`src/rtl/alu_pkg.sv`:
```
// Shared encodings for the EX-stage multi-cycle divide unit: operand width,
// divide SELECT codes and the sequencer state encoding.
package alu_pkg;

  localparam int XLEN      = 32;
  localparam int CNT_W     = 5;
  localparam int DIV_ITERS = 32;

  localparam logic [4:0] SEL_DIV  = 5'b01100;
  localparam logic [4:0] SEL_DIVU = 5'b01101;
  localparam logic [4:0] SEL_REM  = 5'b01110;
  localparam logic [4:0] SEL_REMU = 5'b01111;

  typedef enum logic [1:0] {
    ST_IDLE = 2'd0,
    ST_CALC = 2'd1,
    ST_FIX  = 2'd2,
    ST_DONE = 2'd3
  } div_state_e;

  // All four divide ops share the 011xx prefix: bit1 selects remainder, bit0 unsigned.
  function automatic logic is_div_sel(input logic [4:0] sel);
    return sel[4:2] == 3'b011;
  endfunction

endpackage

```
`src/rtl/div_step.sv`:
```
// One restoring shift-subtract iteration on {rem, quo}; purely combinational.
// Requires rem_i < dvsr_i on entry, which keeps the trial difference within W+1 bits.
module div_step #(
  parameter int W = 32
) (
  input  logic [W-1:0] rem_i,
  input  logic [W-1:0] quo_i,
  input  logic [W-1:0] dvsr_i,
  output logic [W-1:0] rem_o,
  output logic [W-1:0] quo_o
);

  logic [W:0] rem_sh;
  logic [W:0] diff;

  assign rem_sh = {rem_i, quo_i[W-1]};
  assign diff   = rem_sh - {1'b0, dvsr_i};

  // A set top bit of the difference means the trial subtract went negative.
  always_comb begin
    if (diff[W]) begin
      rem_o = rem_sh[W-1:0];
      quo_o = {quo_i[W-2:0], 1'b0};
    end else begin
      rem_o = diff[W-1:0];
      quo_o = {quo_i[W-2:0], 1'b1};
    end
  end

endmodule

```
`src/rtl/div_sequencer.sv`:
```
// RV32M DIV/DIVU/REM/REMU sequencer: 32 CALC clocks + FIX + one-cycle DONE pulse,
// holding STALL high until the result is ready; zero-divisor/overflow finish at acceptance.
module div_sequencer
  import alu_pkg::*;
#(
  parameter int XLEN  = alu_pkg::XLEN,
  parameter int CNT_W = alu_pkg::CNT_W
) (
  input  logic            CLK,
  input  logic            RESET,
  input  logic            START,
  input  logic [4:0]      SELECT,
  input  logic [XLEN-1:0] DATA1,
  input  logic [XLEN-1:0] DATA2,
  input  logic            FLUSH,
  output logic            STALL,
  output logic            BUSY,
  output logic            DONE,
  output logic [XLEN-1:0] RESULT
);

  localparam logic [XLEN-1:0] INT_MIN = {1'b1, {(XLEN-1){1'b0}}};
  localparam logic [XLEN-1:0] ALL_ONE = {XLEN{1'b1}};

  div_state_e      state_q, state_d;
  logic [CNT_W-1:0] cnt_q, cnt_d;
  logic [XLEN-1:0] rem_q, rem_d;
  logic [XLEN-1:0] quo_q, quo_d;
  logic [XLEN-1:0] dvsr_q, dvsr_d;
  logic [XLEN-1:0] result_q, result_d;
  logic            neg_quo_q, neg_quo_d;
  logic            neg_rem_q, neg_rem_d;
  logic            is_rem_q, is_rem_d;

  logic            op_rem;
  logic            op_signed;
  logic            accept;
  logic [XLEN-1:0] mag1;
  logic [XLEN-1:0] mag2;
  logic [XLEN-1:0] step_rem;
  logic [XLEN-1:0] step_quo;
  logic [XLEN-1:0] quo_fix;
  logic [XLEN-1:0] rem_fix;

  assign op_rem    = SELECT[1];
  assign op_signed = ~SELECT[0];
  assign accept    = (state_q == ST_IDLE) && START && is_div_sel(SELECT) && !FLUSH;

  assign mag1 = (op_signed && DATA1[XLEN-1]) ? -DATA1 : DATA1;
  assign mag2 = (op_signed && DATA2[XLEN-1]) ? -DATA2 : DATA2;

  assign quo_fix = neg_quo_q ? -quo_q : quo_q;
  assign rem_fix = neg_rem_q ? -rem_q : rem_q;

  div_step #(.W(XLEN)) u_step (
    .rem_i  (rem_q),
    .quo_i  (quo_q),
    .dvsr_i (dvsr_q),
    .rem_o  (step_rem),
    .quo_o  (step_quo)
  );

  always_comb begin
    state_d   = state_q;
    cnt_d     = cnt_q;
    rem_d     = rem_q;
    quo_d     = quo_q;
    dvsr_d    = dvsr_q;
    result_d  = result_q;
    neg_quo_d = neg_quo_q;
    neg_rem_d = neg_rem_q;
    is_rem_d  = is_rem_q;
    STALL     = 1'b0;

    unique case (state_q)
      ST_IDLE: begin
        if (accept) begin
          STALL = 1'b1;
          if (DATA2 == '0) begin
            result_d = op_rem ? DATA1 : ALL_ONE;
            state_d  = ST_DONE;
          end else if (op_signed && DATA1 == INT_MIN && DATA2 == ALL_ONE) begin
            result_d = op_rem ? '0 : INT_MIN;
            state_d  = ST_DONE;
          end else begin
            // Quotient register starts holding the dividend; it shifts out into rem.
            quo_d     = mag1;
            dvsr_d    = mag2;
            rem_d     = '0;
            cnt_d     = '0;
            neg_quo_d = op_signed && (DATA1[XLEN-1] ^ DATA2[XLEN-1]);
            neg_rem_d = op_signed && DATA1[XLEN-1];
            is_rem_d  = op_rem;
            state_d   = ST_CALC;
          end
        end
      end
      ST_CALC: begin
        STALL = 1'b1;
        rem_d = step_rem;
        quo_d = step_quo;
        cnt_d = cnt_q + 1'b1;
        if (cnt_q == CNT_W'(XLEN - 1)) begin
          state_d = ST_FIX;
        end
      end
      ST_FIX: begin
        STALL    = 1'b1;
        result_d = is_rem_q ? rem_fix : quo_fix;
        state_d  = ST_DONE;
      end
      ST_DONE: begin
        state_d = ST_IDLE;
      end
      default: begin
        state_d = ST_IDLE;
      end
    endcase

    // A flushed op never completes and never touches RESULT.
    if (FLUSH && state_q != ST_IDLE) begin
      state_d  = ST_IDLE;
      cnt_d    = '0;
      result_d = result_q;
    end
  end

  always_ff @(posedge CLK) begin
    if (!RESET) begin
      state_q   <= ST_IDLE;
      cnt_q     <= '0;
      rem_q     <= '0;
      quo_q     <= '0;
      dvsr_q    <= '0;
      result_q  <= '0;
      neg_quo_q <= 1'b0;
      neg_rem_q <= 1'b0;
      is_rem_q  <= 1'b0;
    end else begin
      state_q   <= state_d;
      cnt_q     <= cnt_d;
      rem_q     <= rem_d;
      quo_q     <= quo_d;
      dvsr_q    <= dvsr_d;
      result_q  <= result_d;
      neg_quo_q <= neg_quo_d;
      neg_rem_q <= neg_rem_d;
      is_rem_q  <= is_rem_d;
    end
  end

  assign BUSY   = (state_q != ST_IDLE);
  assign DONE   = (state_q == ST_DONE);
  assign RESULT = result_q;

endmodule

```
`config.mk`:
```
export PLATFORM = asap7
export DESIGN_NAME = div_sequencer
export DESIGN_NICKNAME = d
export VERILOG_FILES = /design/src/rtl/alu_pkg.sv /design/src/rtl/div_step.sv /design/src/rtl/div_sequencer.sv
export SDC_FILE = /design/constraint.sdc
export NUM_CORES = 1
export LEC_CHECK = 0
export BUFFER_PORTS_ARGS = -buffer_cell BUFx2_ASAP7_75t_R
export CAP_MARGIN = 10
export CORE_ASPECT_RATIO = 0.8
export CORE_UTILIZATION = 50
export CORNER = TC
export DETAILED_ROUTE_END_ITERATION = 8
export PLACE_DENSITY = 0.7
export SYNTH_ARGS = -nofsm -noshare
export SYNTH_HDL_FRONTEND = slang
export SYNTH_HIERARCHICAL = 1
export SYNTH_MINIMUM_KEEP_SIZE = 0
export SYNTH_SLANG_ARGS = --single-unit
```
`constraint.sdc`:
```
# times in ps, capacitances in fF
create_clock -name CLK -period 920 [get_ports CLK]
set_clock_uncertainty 5 [all_clocks]
set_input_delay 138 -clock CLK [delete_from_list [all_inputs] [get_ports CLK]]
set_output_delay 138 -clock CLK [all_outputs]
set_load 2 [all_outputs]
```
After elaboration in Yosys (flattened, before gate mapping). Cells that the tools add are included.

Bitwise gates (word level): 6. Add/subtract/negate cells: 6. $lt $le $gt $ge: 0. Multiplexer cells: 32. Shift-type cells: 0. Multiply operators: 0. Equality and inequality tests: 12. Reductions and logical operators: 21. Divide/modulo/power cells: 0.

Operator list (count): two-way mux 32 bit (17); one-hot mux 32 bit (2 select lines) (3); negation 32 bit (4); == test 32 bit (second input constant) (2); subtractor 33 x 32 -> 33 bit (1); logical NOT 32 bit (1); two-way mux 5 bit (3); AND reduction 4 bit (3); one-hot mux 5 bit (2 select lines) (1); logical AND 1 bit (9); two-way mux 2 bit (4); inequality test 2 bit (second input constant) (4); one-hot mux 2 bit (4 select lines) (1); nonzero test 2 bit (3); adder 5 x 1 -> 5 bit (second input constant) (1); == test 5 bit (second input constant) (1); inverter 1 bit (5); == test 2 bit (second input constant) (2); OR reduction 2 bit (2); == test 3 x 2 -> 1 bit (second input constant) (1); inequality test 3 x 1 -> 1 bit (second input constant) (1); == test 2 x 1 -> 1 bit (second input constant) (1); logical NOT 2 bit (1); two-way mux 1 bit (2); 4 further kinds (4).

Bits in writable memories: 0. Memory bits (read-only): 0. Bits of input ports: 73. Latch bits: 0. Logic and storage cells: 86. Output and inout port bits: 35. Memories kept: 0. Flip-flop bits (word level): 138.

Logic depth before layout (Yosys ltp). Gate-level depths: netlist of run 1.

Word-level depth: 7. Gate-level depth with buffers: 15.

Modules after synthesis. The synthesis of run 1 kept the hierarchy.

By module, submodules not included: div_sequencer (cells an instance 1259, area each 148.220 um^2, seq. area each 40.241 um^2, times used 1); div_step (cells an instance 487, area each 52.255 um^2, seq. area each 0.000 um^2, times used 1).

Least setup slack after synthesis of run 1. Ideal clock, no wire load.

Path type: register to register. From: reg rem_q[0]. To: reg rem_q[9]. Period minus slack after synthesis: 494.5 ps. Setup slack: 425.5 ps. Buffers on the path: 1. Arrival: 471.6 ps. Cell stages (with the launch flop): 15. Cells stage by stage: DFFHQNx1 > INVx1 > INVx1 > FAx1 > MAJx2 > OA211x2 > OR3x1 > AO21x2 > AND4x2 > OR3x1 > BUFx6f > OA211x2 > XOR2x2 > AND3x1 > OA21x2.

Longest elaborated chain between the ends: 3.

RTL lines: start: declaration (RTL line div_sequencer.sv:27) `logic [XLEN-1:0] rem_q, rem_d;`; start signal: assignment (RTL line div_sequencer.sv:142) `rem_q <= rem_d;`; subtractor 33 x 32 -> 33 bit (RTL line div_step.sv:17) `assign diff = rem_sh - {1'b0, dvsr_i};`; two-way mux 32 bit (RTL line div_step.sv:21) `if (diff[W]) begin`; via step_rem[9] (RTL line div_sequencer.sv:40) `logic [XLEN-1:0] step_rem;`; one-hot mux 32 bit (2 select lines) (RTL line div_sequencer.sv:75) `unique case (state_q)`.

The timed path passes the listed nets, and every way through them passes these cells. A chain may end at the register's enable or synchronous reset.

Worst setup path in the final report of run 1.
From: reg rem_q[0]. To: reg rem_q[28].

The elaborated chain is that of the path after synthesis.

==> summary.txt, run 1 <==
vias in the first global route = 13900
pin count of the biggest net entering global routing = 90
Seq/Total Area, Yosys = 0.201
final global-route overflow total = 0
IO buf count = 107
fill count = 2137
Slew @ Worst Pin = 231 ps
Clock Pin Slew Worst Setup and Hold Paths = 13 ps
die width = 24.4 um
async set-reset flop share out of synthesis = 0
Mapped Cells = 1746
cts bufs inserted = 17
CTS resizes = 0
H-tree Lvls = 4
Peak VDD IR = 3.80 mV
max-cap viol count = 0
Worst setup SP type = flop
vias per cell = 8.71
critical path arrival = 652 ps
DRT Wirelength = 4980 um
drt wl/cell = 2.64 um
Final HPWL DP = 3780 um
first-pass GRT wire length = 7490 um
Finished Layout Cells = 1888
Yosys warning count = 33
die area = 486 um^2
outcome = completed
setup tns final = 0 ps
Post-synth top flop = DFFHQNx1
Root Buffer = BUFx8
Max Fclk = 1.68 GHz
gpl congestion = 0.621
CP endpoint kind = flop
RSZ-0062 raised after global routing = no
placed insts = 1856
leakage power = 222 nW
layout cell share with drive strength beyond 1 = 0.426
Final setup viols = 0
DR vias = 16400
initial DRC count = 502
FF+latch count, synth = 138
core area = 398 um^2
CTS tree = built
Max Root-Sink Buffers = 2
initial core utilization = 0.503
Hold Fails Final Rpt = 0
DRC Markers = 0
PwrDens = 7760 mW/mm^2
min Tclk post-route = 594 ps
Die Height = 19.9 um
period utilization = 0.645
Nets = 1817
total nets after synthesis = 1820
critical path class = reg -> reg
worst hold slack = 63.9 ps
Slew Limit Fails = 0
Tot GR Track Use = 0.122
Hold Path Class = reg -> reg
drt pass-1 iters = 8
IO Pins = 108
slew margin rel. = 0.279
CP max FO = 24
cell area after synthesis = 200 um^2
post-CTS setup buffers = 0
Critical Path RT = 978 ps
post-layout util = 0.527
post-synth cell types = 44
synthesis-to-layout area growth = 4.73%
register area = 40.2 um^2
Sink Count = 138
Multi-input gate area = 141 um^2
Syn Area/Cell = 0.115 um^2
antenna-violating nets left = 0
Rows = 66
Ant. Diodes = 0
hold_buf cts = 0
later-pin clock latency in the skew report = 80 ps
Yosys cell counts, drive strengths merged, types with 3 or more instances:
cell | number | share of area
DFFHQN | 138 | 0.20
OA211 | 110 | 0.064
OR2 | 23 | 0.010
OA21 | 158 | 0.080
AOI21 | 13 | 0.0076
OAI21 | 27 | 0.016
BUF | 140 | 0.054
MAJ | 21 | 0.014
AO21 | 133 | 0.059
OR4 | 16 | 0.0081
AO31 | 7 | 0.0081
NAND3 | 3 | 0.0024
OR3 | 107 | 0.047
NOR3 | 6 | 0.0048
AO211 | 3 | 0.0035
OA31 | 4 | 0.0044
AND4 | 52 | 0.027
AND5 | 23 | 0.013
AO32 | 10 | 0.0058
XNOR2 | 151 | 0.12
AO221 | 31 | 0.023
NAND2 | 64 | 0.028
AND3 | 165 | 0.072
AO22 | 6 | 0.0039
NOR2 | 23 | 0.010
AND2 | 67 | 0.030
AOI221 | 4 | 0.0041
XOR2 | 36 | 0.029
INV | 192 | 0.042
OR5 | 7 | 0.0041
cells by family after synthesis:
group | Yosys count | share of synthesized area
xor gates and xnor gates | 187 | 0.150
and+or+nand+nor | 556 | 0.256
DFF | 138 | 0.201
AOI/OAI and AO/OA | 511 | 0.283
buffers and inverters | 332 | 0.0955
adders and majority gates | 22 | 0.0148
power by group:
part	switching, W	internal, W
registers	0.0000284	0.000229
clock network	0.0000874	0.000164
logic	0.000513	0.000607
worst paths after layout:
check                   from         end  slack (ps)  depth (start not counted)
hold reg to reg   RESULT[31]  RESULT[31]          64                          2
setup reg to reg    rem_q[0]   rem_q[28]         326                         13
hold / removal    RESULT[31]  RESULT[31]          64                          2
setup / recovery    rem_q[0]   rem_q[28]         326                         13
worst max-delay path, cell delays in order, from the launching register on:
cell      delay (ps)
DFFHQNx1          66
INVx1             46
INVx1             25
FAx1              37
MAJx2             34
OA211x2           27
OR3x1             23
AO21x2            33
AND4x2            48
NOR3x1            77
OR5x1             72
XNOR2x2           32
AND3x1            24
OA21x2            22
per-stage QoR:
stage	worst slack, ps	total power (W)	cell area, um^2
after detailed placement	289	0.00141	202
after CTS	330	0.00166	210
after floorplan	425	0.00167	200
final	326	0.00163	210
after global routing	309	0.00163	210
after global placement	293	0.00141	202
flip-flops by register name, indices dropped and copies added, names as in the netlist:
name / count
RESULT: 32
dvsr_q: 32
quo_q: 32
rem_q: 32
cnt_q: 5
state_q: 2
is_rem_q: 1
neg_quo_q: 1
neg_rem_q: 1
metal layers:
metal / GRT usage / vias up / wire length (um)
M6: 0 / 0 / 2
M3: 0.227 / 1178 / 2250
M4: 0.0290 / 114 / 593
M1: - / 6165 / -
M2: 0.314 / 8978 / 2010
M5: 0.0245 / 6 / 123
M7: 0 / - / 0
layout make-up:
cell class,instances,share of cell area
multi-input combinational,1276,0.672
clock buffer,25,0.0334
inverter,192,0.0401
sequential,138,0.192
clock inverter,7,0.00271
timing repair buffer,118,0.0418
tap,132,0.0183
cell usage in the layout, fill, tap and decap left out, types with 3 or more instances in the layout:
master and instances:
AND2x2 66, AND3x1 164, AND4x1 51, AND5x1 23, AO211x2 3, AO21x1 116, AO21x2 17, AO221x1 30
AO22x1 6, AO31x2 7, AO32x1 10, AOI21x1 13, AOI221x1 4, BUFx10 3, BUFx16f 16, BUFx2 109
BUFx3 12, DFFHQNx1 138, INVx1 191, INVx3 5, MAJx2 21, NAND2x1 64, NAND3x1 3, NOR2x1 23
NOR3x1 6, OA211x2 110, OA21x2 158, OA31x2 4, OAI21x1 27, OR2x2 23, OR3x1 106, OR4x1 16
OR5x1 7, XNOR2x1 5, XNOR2x2 146, XOR2x2 36
No activity file was read; power rests on OpenSTA's default activity.
==> run 2, diff against run 1 <==
--- a/config.mk
+++ b/config.mk
@@ -5,6 +5,7 @@
 export SDC_FILE = /design/constraint.sdc
 export NUM_CORES = 1
 export LEC_CHECK = 0
+export ABC_AREA = 1
 export BUFFER_PORTS_ARGS = -buffer_cell BUFx2_ASAP7_75t_R
 export CAP_MARGIN = 10
 export CORE_ASPECT_RATIO = 0.8
==> constraint.sdc (replaced) <==
# times in ps, capacitances in fF
create_clock -name CLK -period 600 [get_ports CLK]
set_clock_uncertainty 5 [all_clocks]
set_input_delay 90 -clock CLK [delete_from_list [all_inputs] [get_ports CLK]]
set_output_delay 90 -clock CLK [all_outputs]
set_load 2 [all_outputs]
==> summary.txt, run 2 <==
outcome = completed
cts bufs inserted = 17 (unchanged)
DRC Markers = 0 (unchanged)
Worst path max stage delay = 78 ps (+2 ps)
Post-synth top flop = DFFHQNx1
period utilization = 0.904 (+0.258)
IO buf count = 107 (unchanged)
initial core utilization = 0.505 (+0.00154)
drt pass-1 iters = 4 (-4)
cell area after synthesis = 240 um^2 (+19%)
Root Buffer = BUFx8
Slew Limit Fails = 0 (unchanged)
synthesis-to-layout area growth = 4.47%
vias per cell = 7.62 (-12%)
Slew @ Worst Pin = 249 ps (+18.3 ps)
Final HPWL DP = 4760 um (+26%)
Critical Path RT = 662 ps (-315 ps)
crit-path leading delay family = simple AND/OR/NAND/NOR gates
CP max stage cell = NAND2x2
setup slack after layout = 57.8 ps (-269 ps)
core area = 474 um^2 (+19%)
most area-consuming cells after synthesis = DFFHQNx1 (17%), AOI21x1 (13%), NAND2x1 (12%), NOR2x1 (11%), OAI21x1 (11%)
IO Pins = 108 (unchanged)
hold_buf cts = 0 (unchanged)
drt wl/cell = 2.42 um (-8.4%)
layout cell share with drive strength beyond 1 = 0.195 (-0.231)
Final setup viols = 0 (unchanged)
later-pin clock latency in the skew report = 82 ps (+2 ps)
total nets after synthesis = 2303 (+27%)
async set-reset flop share out of synthesis = 0 (unchanged)
Mapped Cells = 2229 (+28%)
Die Height = 21.6 um (+8.4%)
Sink Count = 138 (unchanged)
first-pass GRT wire length = 8860 um (+18%)
critical path class = reg -> reg
Max Root-Sink Buffers = 2 (unchanged)
gpl congestion = 0.630 (+1.5%)
Seq/Total Area, Yosys = 0.168 (-0.0327)
min Tclk post-route = 542 ps (-51.5 ps)
Hold Path Class = in -> reg
Ant. Diodes = 0 (unchanged)
pre-CTS setup slack = 71.3 ps (-218 ps)
DRT Wirelength = 5800 um (+16%)
DR vias = 18300 (+11%)
Nets = 2318 (+28%)
CP endpoint kind = flop
worst path cell trace = INVx1 > INVx1 > FAx1 > INVx1 > NOR2x1 > OAI21x1 > OAI21x1 > AOI21x1 > OAI21x1 > NAND2x2 > NAND2x2 > OAI21x1 > NAND2x1 > AOI21x1
CTS resizes = 0 (unchanged)
initial DRC count = 314 (-37%)
FF+latch count, synth = 138 (unchanged)
Yosys top cell by area = DFFHQNx1
Syn Area/Cell = 0.107 um^2 (-6.4%)
slew margin rel. = 0.221 (-0.0572)
Max Fclk = 1.84 GHz (+9.5%)
Worst setup SP type = flop
setup tns final = 0 ps (unchanged)
vias in the first global route = 16300 (+17%)
share of the synthesized area in the top cell type = 0.168 (-0.0327)
die area = 571 um^2 (+18%)
post-synth cell types = 39 (-11%)
register area = 40.3 um^2 (about the same)
Yosys warning count = 33 (unchanged)
pin count of the biggest net entering global routing = 71 (-21%)
Commonest cells post-synth = NAND2x1 (338), INVx1 (305), NOR2x1 (296), AOI21x1 (270), OAI21x1 (217)
Multi-input gate area = 175 um^2 (+24%)
CTS tree = built
H-tree Lvls = 4 (unchanged)
critical path arrival = 605 ps (-47 ps)
Hold Fails Final Rpt = 0 (unchanged)
max-cap viol count = 0 (unchanged)
Tot GR Track Use = 0.124 (+0.00161)
Clock Pin Slew Worst Setup and Hold Paths = 12 ps (about the same)
fill count = 2466 (+15%)
most frequent cells in the layout = NAND2x1 (338), INVx1 (302), NOR2x1 (296), AOI21x1 (270), OAI21x1 (217)
Rows = 72 (+9.1%)
RSZ-0062 raised after global routing = no
antenna-violating nets left = 0 (unchanged)
die width = 26.5 um (+8.5%)
worst hold slack = 46.2 ps (-17.6 ps)
final global-route overflow total = 0 (unchanged)
CP Buf/Inv Count = 3 (+1)
CP max FO = 18 (-25%)
count leader, synth = NAND2x1
CP dominant cell by count = OAI21x1
post-CTS setup buffers = 0 (unchanged)
most common cell after layout, fill and taps aside = NAND2x1
## run 2: metrics by stage
step           instances   util  instance area (um^2)
4_1_cts             2400  0.527                   250
3_5_place_dp        2369  0.512                   243
3_3_place_gp        2369  0.512                   243
5_1_grt             2400  0.527                   250
6_report            2400  0.527                   250
2_1_floorplan       2229      -                   240
## run 2: layout make-up
class | instances | share of cell area
multi-input cells | 1649 | 0.699
flip-flops and latches | 138 | 0.161
inverters | 309 | 0.0545
repair buffers | 129 | 0.0400
clock buffers | 24 | 0.0260
well taps | 144 | 0.0168
clock inverters | 7 | 0.00251
## run 2: path summary, 6_finish.rpt
kind | start | end | slack (ps) | cells after the start
worst min-delay path | DATA2[0] | dvsr_q[0] | 46 | 3
worst min register to register | dvsr_q[24] | dvsr_q[24] | 48 | 1
worst max register to register | rem_q[0] | rem_q[26] | 58 | 14
worst max-delay path | rem_q[0] | rem_q[26] | 58 | 14
## run 2: tightest hold or removal path, cell delays in order
cell and delay [ps]:
BUFx2 20, OAI21x1 20, AOI21x1 11
## run 2: per-layer routing
layer  share of wire  global-route usage  wire, um  vias up
M7                 0                   0         0        -
M5             0.015              0.0153        87        0
M2              0.41               0.319      2390     9952
M4              0.13              0.0400       727       98
M3              0.45               0.228      2590     1145
M6                 0                   0         0        0
M1                 -                   -         -     7096
## run 2: logic make-up (layout without fill, tap and decap cells)
family	Yosys count	count (layout)	share of synthesized area
fa+ha+maj	1	1	0.000852
flops	138	138	0.168
compound gates	669	669	0.310
buf+inv	442	469	0.102
simple gates	850	850	0.333
xor+xnor	129	129	0.0864
Power of run 2 is left out: the tool's default activity adds up to more than one toggle a clock period on the data nets, which glitch-free logic cannot reach.
==> run 3, diff against run 2 <==
--- a/config.mk
+++ b/config.mk
@@ -9,10 +9,11 @@
 export BUFFER_PORTS_ARGS = -buffer_cell BUFx2_ASAP7_75t_R
 export CAP_MARGIN = 10
 export CORE_ASPECT_RATIO = 0.8
-export CORE_UTILIZATION = 50
+export CORE_MARGIN = 1
+export CORE_UTILIZATION = 41
 export CORNER = TC
 export DETAILED_ROUTE_END_ITERATION = 8
-export PLACE_DENSITY = 0.7
+export GPL_ROUTABILITY_DRIVEN = 1
 export SYNTH_ARGS = -nofsm -noshare
 export SYNTH_HDL_FRONTEND = slang
 export SYNTH_HIERARCHICAL = 1
==> summary.txt, run 3 (same netlist as run 2, synthesis figures left out) <==
cts bufs inserted = 17 (unchanged)
CTS tree = built
IO Pins = 108 (unchanged)
period utilization = 0.904 (about the same)
initial core utilization = 0.417 (-0.0881)
M4 Routed Length = 578 um (-20%)
post-layout util = 0.441 (-0.0862)
min Tclk post-route = 542 ps (+0.129 ps)
DR vias = 18200 (-0.69%)
Final HPWL DP = 5020 um (+5.3%)
Max Fclk = 1.84 GHz (about the same)
RSZ-0062 raised after global routing = no
vias per cell = 7.39 (-3.0%)
critical path class = reg -> reg
synthesis-to-layout area growth = 5.86%
placed cell areas = 245 um^2 (+0.77%)
outcome = completed
Tot GR Track Use = 0.108 (-0.0154)
CP startpoint = rem_q[0]
WL M3 = 2630 um (+1.5%)
die width = 29.0 um (+9.6%)
hold_buf cts = 0 (unchanged)
Worst setup SP type = flop
CP max FO = 18 (unchanged)
critical path arrival = 607 ps (+2 ps)
worst r2r dst = rem_q[25]
CP endpoint kind = flop
Rows = 79 (+9.7%)
slew margin rel. = 0.269 (+0.0474)
Die Height = 23.6 um (+9.5%)
first-pass GRT wire length = 9190 um (+3.6%)
Max Root-Sink Buffers = 2 (unchanged)
CTS resizes = 0 (unchanged)
most frequent cells in the layout = NAND2x1 (338), INVx1 (302), NOR2x1 (296), AOI21x1 (270), OAI21x1 (217)
final global-route overflow total = 0 (unchanged)
layout cell share with drive strength beyond 1 = 0.196 (+0.00107)
Critical Path RT = 664 ps (+2 ps)
final std cell area, no fill = 254 um^2 (+1.3%)
H-tree Lvls = 4 (unchanged)
DRT Wirelength = 6080 um (+4.9%)
Nets = 2320 (+0.086%)
Setup crit end = rem_q[25]
core area = 575 um^2 (+21%)
worst reg2reg setup slack = 58 ps (about the same)
DRT M2 WL = 2740 um (+15%)
Hold Fails Final Rpt = 0 (unchanged)
Ant. Diodes = 0 (unchanged)
Root Buffer = BUFx8
IO buf count = 107 (unchanged)
drt wl/cell = 2.47 um (+2.4%)
most common cell after layout, fill and taps aside = NAND2x1
Final setup viols = 0 (unchanged)
vias in the first global route = 16200 (-0.39%)
initial DRC count = 226 (-28%)
later-pin clock latency in the skew report = 84 ps (+2 ps)
drt pass-1 iters = 3 (-1)
worst flop-to-flop path startpoint = rem_q[0]
Reg2Reg Depth = 14 (unchanged)
Slew @ Worst Pin = 234 ps (-15.2 ps)
Clock Pin Slew Worst Setup and Hold Paths = 13 ps (about the same)
Sink Count = 138 (unchanged)
DRC Markers = 0 (unchanged)
Slew Limit Fails = 0 (unchanged)
post-CTS setup buffers = 0 (unchanged)
Hold Path Class = in -> reg
gpl congestion = 0.628 (-0.33%)
fill count = 3058 (+24%)
max-cap viol count = 0 (unchanged)
setup tns final = 0 ps (unchanged)
pin count of the biggest net entering global routing = 71 (unchanged)
antenna-violating nets left = 0 (unchanged)
die area = 685 um^2 (+20%)
[run 3: changes by cell type in the layout (fill, tap and decap cells not counted), sizes merged]
cell	previous run	this run
CKINVDC	0	1
BUF	153	156
INV	316	315
[run 3: how the worst min path moves through the flow]
stage | startpoint | endpoint | slack [ps] | depth (start not counted)
after floorplan | dvsr_q[10] | dvsr_q[10] | 46 | 1
after global placement | dvsr_q[24] | dvsr_q[24] | 48 | 1
after detailed placement | dvsr_q[20] | dvsr_q[20] | 49 | 1
after CTS | DATA2[0] | dvsr_q[0] | 39 | 3
after global routing | DATA2[0] | dvsr_q[0] | 41 | 3
final | DATA2[0] | dvsr_q[0] | 44 | 3
[run 3: cell type report]
| cell class | instances | area, um^2 | area share |
|---|---|---|---|
| Inverter | 309 | 13.6 | 0.0538 |
| Multi-Input combinational cell | 1649 | 175 | 0.690 |
| Timing Repair Buffer | 131 | 10.3 | 0.0407 |
| Tap cell | 198 | 5.77 | 0.0228 |
| Clock inverter | 7 | 0.875 | 0.00345 |
| Sequential cell | 138 | 40.3 | 0.159 |
| Clock buffer | 25 | 7.74 | 0.0305 |
[run 3: metal layers]
layer  global-route usage  vias to the layer above  share of wire
M7                      0                        -              0
M6                      0                        0        0.00033
M5                 0.0207                        2          0.021
M4                 0.0326                      110          0.095
M3                  0.191                      926           0.43
M2                  0.288                    10000           0.45
M1                      -                     7101              -
[run 3: stage by stage]
stage	instances	worst slack (ps)	hold WS (ps)
4_1_cts	2457	63.8	38.8
5_1_grt	2457	34.8	41.2
6_report	2457	57.6	43.8
2_1_floorplan	2229	139	46.4
3_3_place_gp	2425	77.8	47.8
3_5_place_dp	2425	71.2	48.6
[run 3: critical path, stage by stage (launching register included)]
cell and delay, ps:
DFFHQNx1 64, INVx1 48, INVx1 26, FAx1 46, INVx1 27, NOR2x1 17, OAI21x1 15, OAI21x1 27
AOI21x1 23, OAI21x1 34, NAND2x2 52, NAND2x2 78, OAI21x1 21, NAND2x1 20, AOI21x1 15
Power of run 3 is left out for the same reason.
